==> src/rtl/gpu_pkg.sv <==
// rtl/gpu_pkg.sv - shared opcode field positions, END encoding and sequencer state codes
package gpu_pkg;

   localparam int OPC_CLASS_HI = 15;
   localparam int OPC_CLASS_LO = 14;
   localparam logic [1:0] CLASS_CTRL = 2'b11;
   localparam int END_SEL_BIT  = 8;
   localparam int END_FLAG_BIT = 0;

   localparam logic [1:0] ST_IDLE = 2'd0;
   localparam logic [1:0] ST_RUN  = 2'd1;
   localparam logic [1:0] ST_DONE = 2'd2;

   // END is a control-class word with the select bit clear and the flag bit set
   function automatic logic is_end_word(input logic [15:0] w);
      return (w[OPC_CLASS_HI:OPC_CLASS_LO] == CLASS_CTRL) && !w[END_SEL_BIT] && w[END_FLAG_BIT];
   endfunction

endpackage

==> src/rtl/prog_mem.sv <==
// rtl/prog_mem.sv - instruction store, synchronous write and combinational read, never reset
module prog_mem #(
   parameter int DEPTH  = 32,
   parameter int ADDR_W = 5
) (
   input  logic              clk,
   input  logic              we,
   input  logic [ADDR_W-1:0] waddr,
   input  logic [15:0]       wdata,
   input  logic [ADDR_W-1:0] raddr,
   output logic [15:0]       rdata
);

   logic [15:0] mem_q [DEPTH];

   always_ff @(posedge clk) begin
      if (we) begin
         mem_q[waddr] <= wdata;
      end
   end

   assign rdata = mem_q[raddr];

endmodule

==> src/rtl/program_sequencer.sv <==
// rtl/program_sequencer.sv - runs the stored program once per start, broadcasting one opcode per cycle
module program_sequencer
   import gpu_pkg::*;
#(
   parameter int PROG_DEPTH = 32,
   parameter int ADDR_W     = 5
) (
   input  logic              clk,
   input  logic              rst,
   input  logic              prog_we,
   input  logic [ADDR_W-1:0] prog_addr,
   input  logic [15:0]       prog_data,
   input  logic              start,
   input  logic              hold,
   output logic [15:0]       opcode,
   output logic              execute,
   output logic              busy,
   output logic              done,
   output logic [ADDR_W:0]   issued
);

   localparam logic [ADDR_W-1:0] PC_LAST = ADDR_W'(PROG_DEPTH - 1);

   logic [1:0]        state_q, state_d;
   logic [ADDR_W-1:0] pc_q, pc_d;
   logic [15:0]       opcode_q, opcode_d;
   logic              execute_q, execute_d;
   logic [ADDR_W:0]   issued_q, issued_d;
   logic [15:0]       mem_rdata;
   logic              mem_we;

   // Program is frozen while a run is in flight so the cores see a consistent stream
   assign mem_we = prog_we && (state_q == ST_IDLE) && !rst;

   prog_mem #(
      .DEPTH  (PROG_DEPTH),
      .ADDR_W (ADDR_W)
   ) u_prog_mem (
      .clk   (clk),
      .we    (mem_we),
      .waddr (prog_addr),
      .wdata (prog_data),
      .raddr (pc_q),
      .rdata (mem_rdata)
   );

   always_comb begin
      state_d   = state_q;
      pc_d      = pc_q;
      opcode_d  = opcode_q;
      execute_d = 1'b0;
      issued_d  = issued_q;
      case (state_q)
         ST_IDLE: begin
            if (start) begin
               state_d  = ST_RUN;
               pc_d     = '0;
               issued_d = '0;
            end
         end
         ST_RUN: begin
            if (!hold) begin
               if (is_end_word(mem_rdata)) begin
                  state_d = ST_DONE;
               end else begin
                  opcode_d  = mem_rdata;
                  execute_d = 1'b1;
                  issued_d  = issued_q + 1'b1;
                  // Last slot ends the run implicitly; pc parks instead of wrapping
                  if (pc_q == PC_LAST) begin
                     state_d = ST_DONE;
                  end else begin
                     pc_d = pc_q + 1'b1;
                  end
               end
            end
         end
         ST_DONE: begin
            state_d = ST_IDLE;
         end
         default: begin
            state_d = ST_IDLE;
         end
      endcase
   end

   always_ff @(posedge clk) begin
      if (rst) begin
         state_q   <= ST_IDLE;
         pc_q      <= '0;
         opcode_q  <= 16'h0000;
         execute_q <= 1'b0;
         issued_q  <= '0;
      end else begin
         state_q   <= state_d;
         pc_q      <= pc_d;
         opcode_q  <= opcode_d;
         execute_q <= execute_d;
         issued_q  <= issued_d;
      end
   end

   assign opcode  = opcode_q;
   assign execute = execute_q;
   assign issued  = issued_q;
   assign busy    = (state_q == ST_RUN);
   assign done    = (state_q == ST_DONE);

endmodule
==> config.mk <==
export PLATFORM = asap7
export DESIGN_NAME = program_sequencer
export DESIGN_NICKNAME = d
export VERILOG_FILES = /design/src/rtl/gpu_pkg.sv /design/src/rtl/prog_mem.sv /design/src/rtl/program_sequencer.sv
export SDC_FILE = /design/constraint.sdc
export NUM_CORES = 1
export LEC_CHECK = 0
export ABC_CLOCK_PERIOD_IN_PS = 420
export BUFFER_PORTS_ARGS = -buffer_cell BUFx3_ASAP7_75t_R
export CAP_MARGIN = 20
export CORE_MARGIN = 0.5
export CORE_UTILIZATION = 57
export CORNER = TC
export CTS_CLUSTER_SIZE = 24
export DETAILED_ROUTE_END_ITERATION = 12
export GPL_ROUTABILITY_DRIVEN = 0
export GPL_TIMING_DRIVEN = 0
export HOLD_SLACK_MARGIN = 12.0
export PLACE_DENSITY = 0.79
export SKIP_LAST_GASP = 1
export SLEW_MARGIN = 10
export SYNTH_ARGS = -nofsm -noshare
export SYNTH_HDL_FRONTEND = slang
export SYNTH_HIERARCHICAL = 1
export SYNTH_MINIMUM_KEEP_SIZE = 0
export SYNTH_SLANG_ARGS = --single-unit
==> constraint.sdc <==
# times in ps, capacitances in fF
create_clock -name clk -period 420 [get_ports clk]
set_clock_uncertainty 15 [all_clocks]
set_input_delay 42 -clock clk [delete_from_list [all_inputs] [get_ports clk]]
set_output_delay 42 -clock clk [all_outputs]
set_load 2 [all_outputs]
# After elaboration in Yosys (flattened, before gate mapping)

Memory sizes are Yosys's and may differ from the RTL's. A register that Yosys moved wholly into a read port is not among the register bits.
Cells that the tools add are included.

Register bits after elaboration: 30
Latch bits: 0
Memory bits (writable): 512
Bits in read-only memories: 0
Output and inout bits: 25
Word-level logic and storage cells: 52
Memories: 1

Memory list:

| name             | depth | width | read ports | clocked after Yosys merged registers in | wr ports | RTL line       | text |
|---|---|---|---|---|---|---|---|
| u_prog_mem.mem_q | 32    | 16    | 1          | 1                                       | 1        | prog_mem.sv:14 | `logic [15:0] mem_q [DEPTH];` |

$add $sub $neg: 2
Multipliers: 0
Divide/modulo/power cells: 0
Magnitude comparators: 0
Equal/unequal tests: 9
Shift-type cells: 0
Muxes and demuxes: 19
Bitwise gates (word level): 3
Reductions and logical operators: 13

Operator list:

| operator            | count |
|---|---|
| $mux 5              | 6 |
| $mux 6              | 3 |
| $pmux 6 s2          | 1 |
| $pmux 5 s2          | 1 |
| $mux 2              | 4 |
| $ne 2x2->1 const B  | 4 |
| $add 6x1->6 const B | 1 |
| $reduce_and 3->1    | 2 |
| $add 5x1->5 const B | 1 |
| $eq 5x5->1 const B  | 1 |
| $reduce_and 5->1    | 1 |
| $eq 2x2->1 const B  | 2 |
| $logic_and 1x1->1   | 4 |
| $pmux 2 s2          | 1 |
| $reduce_and 4->1    | 1 |
| $mux 1              | 3 |
| $ne 3x1->1 const B  | 1 |
| $not 1->1           | 3 |
| $reduce_or 3->1     | 1 |
| $eq 2x1->1 const B  | 1 |
| $logic_not 1->1     | 2 |
| $logic_not 2->1     | 1 |
| $reduce_bool 2->1   | 1 |

# Longest topological paths before layout

Gate-level depths: netlist of run 1.

Depth after elaboration: 8
Gate-level depth with buffers: 15
Depth with buffers taken out: 10

# Cells and area by module

Netlist of run 1, hierarchy kept.

By module, submodules not included:

| module            | instances | cells each | area each (µm²) | sequential area each (µm²) |
|---|---|---|---|---|
| prog_mem          | 1         | 2759       | 344.817         | 149.299 |
| program_sequencer | 1         | 181        | 23.576          | 8.748 |

# Worst setup path after synthesis of run 1

OpenSTA, ideal clock, no wires.

Kind: register -> register
Start point: reg, netlist name pc_q[2]
End point: reg issued_q[0], in the netlist issued[0]
Arrival time: 446.3 ps
Required time: 384.8 ps
Path slack: -61.5 ps
Cell stages (with the launch flop): 14
Path buffers: 3
Path through: DFFHQNx1 INVx1 INVx1 BUFx2 BUFx2 OA211x2 OR3x1 AO33x2 AO221x1 AND2x2 AO31x2 NOR2x1 BUFx3 OA211x2

RTL lines:

| what                 | RTL line                | text |
|---|---|---|
| end signal, assigned | program_sequencer.sv:99 | `issued_q <= issued_d;` |
| end, declared        | program_sequencer.sv:28 | `logic [ADDR_W:0] issued_q, issued_d;` |

==> flow_summary.toml, run 1 <==
[status]
status = "complete, but fails checks"
violations = "setup timing"

[global_route]
globalRoute.totalOverflow = 0
grt_pass1_wl_mm = 14.8
grt_pass1_vias = 24400
grt_usage_pct = 17.4
grt_max_degree = 25

[worst_setup_path]
startpoint_type = "register"
slowest_stage = "DFFHQNx1"
rr_startpoint = "pc_q[2]$_SDFFE_PP0P_"
critPathMaxStageDelay_ps = 58
reg2reg_depth = 13
worst-path-buf-inv = 5
path_cells = "INVx2, INVx2, BUFx6f, BUFx12f, OA211x2, OR3x1, AO33x2, AO221x1, AND2x2, AO31x2, BUFx6f, OR3x1, OA211x2"
worstPathMaxFanout = 7
r2r_end = "opcode[0]$_SDFFE_PP0P_"
worstPathArrival_ps = 577
critPathRequiredTime_ps = 502
reg2reg_slack_ps = -75
path_delay_family = "compound AO/OA/AOI/OAI gates"
cp-end-kind = "register"
critPathKind = "register to register"

[synth]
async_flop_share_pct = 0
avgSynthCellArea_um2 = 0.125
synthesis.area_um2 = 368
yosysWarnings = 33
synth_seq_area_share_pct = 42.9
synthDistinctLibCells = 36
synth_nets = 2966
ys_ff_latch = 542
ys.flop_type = "DFFHQNx1"
synthCells = 2940

[route]
firstDrtPassIters = 4
drtIter0Drc = 896
wl_mm = 10.5
drc = 0
wl_m3_mm = 4.84
drt-vias-per-instance = 8.34
post_drt_wl_per_cell_um = 3.09
ant_nets = 0
wl_m2_mm = 3.34
wl_m4_mm = 1.88
vias = 28300

[timing]
min_period_over_period_pct = 118
rsz0062_at_grt = "yes"
report.final.slew_viol_count = 0
max_freq_ghz = 2.02
maxSlewHeadroom_pct = 71.8
worst_pin_slew_ps = 90.3
finalCriticalPeriod_ps = 495
fin_ws_ps = -74.8
setup_violations = 32
hold_viol_final = 0

[worst_hold_path]
min_from = "prog_addr[0]"
min_path_type = "input port to register"
min_to = "u_prog_mem/mem_q[4][15]$_DFFE_PP_"
hold_path_depth = 6

[cells_and_area]
final_cell_area_um2 = 406
area_delta_synth_final_pct = 10.2
nFillCells = 3195
layout.nets = 3165
final_cells = 3399
fin_util_pct = 63.0
antenna_cells = 0
drive_gt1_share_pct = 32.2

[power]
p_seq_share_pct = 52.7
power_uw = 3910
irDropWorstVdd_mv = 4.27
p_leak_uw = 0.400
power_density_mw_per_mm2 = 9630
p_sw_share_pct = 26.1
pwr-share-clk_pct = 30.3
p_int_uw = 2890
p_switching_uw = 1020
combPwrFrac_pct = 17.0

[clock_network]
cts_root_buffer = "BUFx8"
cts_buffer_depth = 3
clk_pin_slew_worst_paths_ps = 18
cts.sinks = 542
cts_max_level = 1
cts_buffers = 30
clkLatencyLatePin_ps = 106
tritoncts = "done"

[die]
die_h_um = 26.4
fp.coreArea_um2 = 644
dieArea_um2 = 698
die_w_um = 26.4
start_util_pct = 57.2
ios = 51
row_count = 94

[placement]
pre_cts_ws_ps = -115
numPortBuffers = 47
dp_cells = 3223
postPlaceCellArea_um2 = 380
place_hpwl_mm = 7.43

[run]
drv_cap = 0
## registers in the layout, summed over array words and instances (netlist names)
register          cells
state_q               2
execute               1
pc_q                  5
issued                6
u_prog_mem/mem_q    512
opcode               16
## cells in the final DEF (no fill, tap or decap), drive strengths merged, types with 93 or more instances in the layout
cell	synthesis	final
AND3	123	123
AO21	353	353
BUF	275	487
DFFHQN	542	542
INV	302	312
NAND2	429	429
NOR2	254	254
OA21	161	161
OA211	279	279
OR3	93	93
## per-layer routing
| layer | part of all wire [%] | vias up | track usage [%] |
|---|---|---|---|
| M2 | 32 | 15300 | 40.1 |
| M5 | 4.1 | 12 | 4.56 |
| M1 | - | 10200 | - |
| M4 | 18 | 280 | 6.77 |
| M3 | 46 | 2582 | 34.1 |
| M7 | 0 | - | 0 |
| M6 | 0.11 | 0 | 0 |
## cell type report
cell class	count	area, µm²	area share, %
Buffer	274	24.4	6.02
Clock buffer	46	12.3	3.04
Clock inverter	10	1.14	0.280
Inverter	302	13.5	3.33
Multi-Input combinational cell	1821	176	43.3
Sequential cell	542	158	38.9
Tap cell	236	6.88	1.70
Timing Repair Buffer	167	13.7	3.39
Timing Repair inverter	1	0.0875	0.0216
## cell usage after synthesis (all sizes together) (2+ instances only)
cell type | n | area, µm²
DFFHQN | 542 | 158
NAND2 | 429 | 37.6
AO21 | 353 | 30.9
INV | 302 | 13.3
OA211 | 279 | 32.5
BUF | 275 | 22.7
NOR2 | 254 | 22.2
OA21 | 161 | 16.4
AND3 | 123 | 10.8
OR3 | 93 | 8.14
OR4 | 37 | 3.78
AND2 | 16 | 1.40
AO221 | 16 | 2.33
AO33 | 16 | 2.33
OR2 | 11 | 1.05
AND4 | 8 | 0.831
AND5 | 6 | 0.700
AO31 | 4 | 0.933
OAI22 | 4 | 0.583
AOI221 | 3 | 0.612
OR5 | 2 | 0.233
## per-stage QoR
| step | TNS, ps | hold slack [ps] |
|---|---|---|
| floorplan | -917 | 40.5 |
| global placement | -6018 | 42.4 |
| detailed placement | -7445 | 43.8 |
| CTS | -1574 | 12.4 |
| global route | -2009 | 12.7 |
| finish | -1936 | 15.5 |
## worst max-delay path by stage
stage / slack (ps) / cells past startpoint / from / end
floorplan: -41 / 14 / pc_q[1]$_SDFFE_PP0P_ / pc_q[1]$_SDFFE_PP0P_
global placement: -109 / 13 / pc_q[2]$_SDFFE_PP0P_ / issued[0]$_SDFFE_PP0P_
detailed placement: -115 / 13 / pc_q[2]$_SDFFE_PP0P_ / issued[0]$_SDFFE_PP0P_
CTS: -63 / 12 / pc_q[2]$_SDFFE_PP0P_ / pc_q[1]$_SDFFE_PP0P_
global route: -75 / 14 / pc_q[1]$_SDFFE_PP0P_ / opcode[13]$_SDFFE_PP0P_
finish: -75 / 13 / pc_q[2]$_SDFFE_PP0P_ / opcode[0]$_SDFFE_PP0P_
## cell families (layout without fill, tap and decap cells)
logic type,Yosys count,in the layout,synth area share [%]
and+or+nand+nor,979,979,23.5
AOI/OAI and AO/OA,842,842,23.8
buffers and inverters,577,800,9.79
DFF,542,542,42.9
## worst reg2reg max path, stage by stage (launching register included)
cell,delay [ps]
DFFHQNx1,58
INVx2,21
INVx2,17
BUFx6f,28
BUFx12f,26
OA211x2,37
OR3x1,38
AO33x2,47
AO221x1,44
AND2x2,30
AO31x2,33
BUFx6f,26
OR3x1,29
OA211x2,37
## power by group through the flow
stage | clock network, µW | logic, µW | registers (µW)
after floorplan | 0 | 534 | 2090
after global placement | 0 | 617 | 2110
after detailed placement | 0 | 627 | 2110
after CTS | 1180 | 650 | 2060
after global routing | 1220 | 685 | 2070
final | 1180 | 664 | 2060
## timing repair
| item | in CTS | in global routing |
|---|---|---|
| gates resized for setup | 70 | 12 |
| cloned | 5 | 1 |
| hold buffers | 87 | 0 |
| pin swaps | 27 | 14 |
| setup buffers | 21 | 7 |
| endpoints found under the setup margin | 30 | 30 |
| endpoints found under the hold margin | 512 | 0 |
Note: power is estimated with default switching activity, not from simulation.
==> run 2: changes to the inputs <==
--- a/config.mk
+++ b/config.mk
@@ -5,6 +5,7 @@
 export SDC_FILE = /design/constraint.sdc
 export NUM_CORES = 1
 export LEC_CHECK = 0
+export ABC_AREA = 1
 export ABC_CLOCK_PERIOD_IN_PS = 420
 export BUFFER_PORTS_ARGS = -buffer_cell BUFx3_ASAP7_75t_R
 export CAP_MARGIN = 20
==> flow_summary.toml, run 2 <==
[timing]
fin_ws_ps = -51.3
setup_tns_ps = -1162
maxSlewHeadroom_pct = 56.9
report.final.slew_viol_count = 0
min_period_over_period_pct = 112
hold_viol_final = 0
max_freq_ghz = 2.12
worst_pin_slew_ps = 138
rsz0062_at_grt = "yes"
finalCriticalPeriod_ps = 471
setup_violations = 29

[worst_hold_path]
min_from = "prog_data[5]"
min_to = "u_prog_mem/mem_q[9][5]$_DFFE_PP_"
min_path_type = "input port to register"
hold_path_depth = 6

[cells_and_area]
drive_gt1_share_pct = 15.6
final_common_cell = "NAND2x1"
antenna_cells = 0
largest_reg_flops = 512
layout.nets = 3804
nFillCells = 3886
top_register = "u_prog_mem/mem_q"
area_delta_synth_final_pct = 10.4
final_cell_mix = "NAND2x1, INVx1, DFFHQNx1"

[synth]
synth_top_area_share_pct = 38.1
yosysTopAreaCell = "DFFHQNx1"
yosysWarnings = 33
yosys-top-cells-area = "DFFHQNx1, NAND2x1, NOR2x1, AO21x1, AOI21x1"
ys_ff_latch = 542
async_flop_share_pct = 0
synthCells = 3558
synth_commonest_cells = "NAND2x1, INVx1, DFFHQNx1"
synthDistinctLibCells = 32
post-synth-top-count-cell = "NAND2x1"
synth_seq_area_share_pct = 38.1
synth_nets = 3584
ys.flop_type = "DFFHQNx1"
synthesis.area_um2 = 415
avgSynthCellArea_um2 = 0.117

[route]
drtIter0Drc = 537
wl_mm = 10.3
firstDrtPassIters = 5
vias = 29600
ant_nets = 0
post_drt_wl_per_cell_um = 2.54
drc = 0
drt-vias-per-instance = 7.30

[die]
start_util_pct = 57.7
ios = 51
fp.coreArea_um2 = 719
die_w_um = 28.0
row_count = 99
die_h_um = 28.0
dieArea_um2 = 782

[clock_network]
tritoncts = "done"
cts.sinks = 542
cts_buffers = 30
cts_buffer_depth = 3
clkLatencyLatePin_ps = 108
cts_root_buffer = "BUFx8"
clk_pin_slew_worst_paths_ps = 17
cts_max_level = 1

[global_route]
globalRoute.totalOverflow = 0
grt_pass1_vias = 25800
grt_pass1_wl_mm = 14.9
grt_usage_pct = 15.4
grt_max_degree = 25

[worst_setup_path]
path_delay_family = "buffers and inverters"
r2r_end = "opcode[6]$_SDFFE_PP0P_"
worst-path-buf-inv = 6
slowest_stage = "DFFHQNx1"
reg2reg_slack_ps = -51
cp-end-kind = "register"
reg2reg_depth = 18
startpoint_type = "register"
critPathMaxStageDelay_ps = 62
worstPathMaxFanout = 8
worstPathArrival_ps = 540
path_cells = "INVx3, INVx6, BUFx12f, BUFx12f, NAND2x2, AOI21x1, OAI21x1, AOI21x1, OAI21x1, NAND2x2, INVx2, NAND2x2, NOR2x2, NOR2x2, NAND2x2, BUFx6f, OAI21x1, AOI21x1"
cp_num_cells = 18
rr_startpoint = "pc_q[0]$_SDFFE_PP0P_"
crit_path_frequent_cell = "NAND2x2"
critPathKind = "register to register"
critPathRequiredTime_ps = 489

[status]
violations = "setup timing"
status = "complete, but fails checks"

[run]
drv_cap = 0

[placement]
place_hpwl_mm = 7.51
numPortBuffers = 50

[power]
p_leak_uw = 0.449
power_uw = 3870
power_density_mw_per_mm2 = 8460
irDropWorstVdd_mv = 6.50
[run 2: tightest hold or removal path, cell delays in order]
cell	delay, ps
BUFx2	15
BUFx2	17
BUFx3	17
BUFx2	20
OA21x2	23
BUFx2	17
[run 2: cell families (layout without fill, tap and decap cells)]
family,count (synthesis),in the layout,synth area share (%)
flip-flops,542,542,38.1
XOR/XNOR,1,1,0.0387
AND/OR/NAND/NOR,1137,1137,24.2
buffers and inverters,822,1066,11.5
AO/OA/AOI/OAI,1056,1056,26.1
[run 2: timing repair]
item                                    4_1_cts  5_1_grt
setup buffers                                31        7
hold buffers                                 96        1
gates cloned                                  4        0
gates resized for setup                      99        0
endpoints found under the hold margin        79        1
pin swaps                                    19        0
endpoints found under the setup margin       30       30
[run 2: area by class of cell]
type / instances / area, µm² / share of cell area, %
Timing Repair Buffer: 189 / 15.6 / 3.42
Sequential cell: 542 / 158 / 34.5
Inverter: 560 / 25.1 / 5.48
Multi-Input combinational cell: 2194 / 210 / 45.8
Clock buffer: 45 / 12.2 / 2.66
Tap cell: 248 / 7.23 / 1.58
Clock inverter: 11 / 1.50 / 0.328
Buffer: 261 / 28.3 / 6.18
[run 2: worst max path at each step]
stage	from	to	slack, ps
after floorplan	pc_q[0]$_SDFFE_PP0P_	pc_q[4]$_SDFFE_PP0P_	-15
after CTS	pc_q[0]$_SDFFE_PP0P_	opcode[4]$_SDFFE_PP0P_	-39
after global routing	pc_q[0]$_SDFFE_PP0P_	opcode[6]$_SDFFE_PP0P_	-63
after global placement	pc_q[2]$_SDFFE_PP0P_	pc_q[1]$_SDFFE_PP0P_	-101
final	pc_q[0]$_SDFFE_PP0P_	opcode[6]$_SDFFE_PP0P_	-51
after detailed placement	pc_q[2]$_SDFFE_PP0P_	pc_q[1]$_SDFFE_PP0P_	-103
[run 2: stage by stage]
step / worst slack (ps) / std cells / util [%] / area [µm²] / hold WS [ps]
5_1_grt: -63.3 / 4050 / 63.7 / 458 / 12.4
3_5_place_dp: -103 / 3856 / 59.7 / 429 / 39.1
4_1_cts: -39.2 / 4042 / 63.6 / 457 / 12.0
2_1_floorplan: -14.8 / 3558 / - / 418 / 36.2
6_report: -51.3 / 4050 / 63.7 / 458 / 17.3
3_3_place_gp: -101 / 3856 / 59.7 / 429 / 38.3
[run 2: where the power goes]
group | switching (µW) | internal [µW]
sequential | 55.1 | 1830
combinational | 473 | 327
clock | 566 | 624
[run 2: routing by layer]
| metal | global-route usage [%] | wire length, µm | vias up |
|---|---|---|---|
| M5 | 2.67 | 272 | 6 |
| M6 | 0 | 1 | 2 |
| M3 | 32.3 | 5070 | 1946 |
| M4 | 3.24 | 1290 | 188 |
| M7 | 0 | 0 | - |
| M1 | - | - | 11400 |
| M2 | 36.8 | 3670 | 16000 |
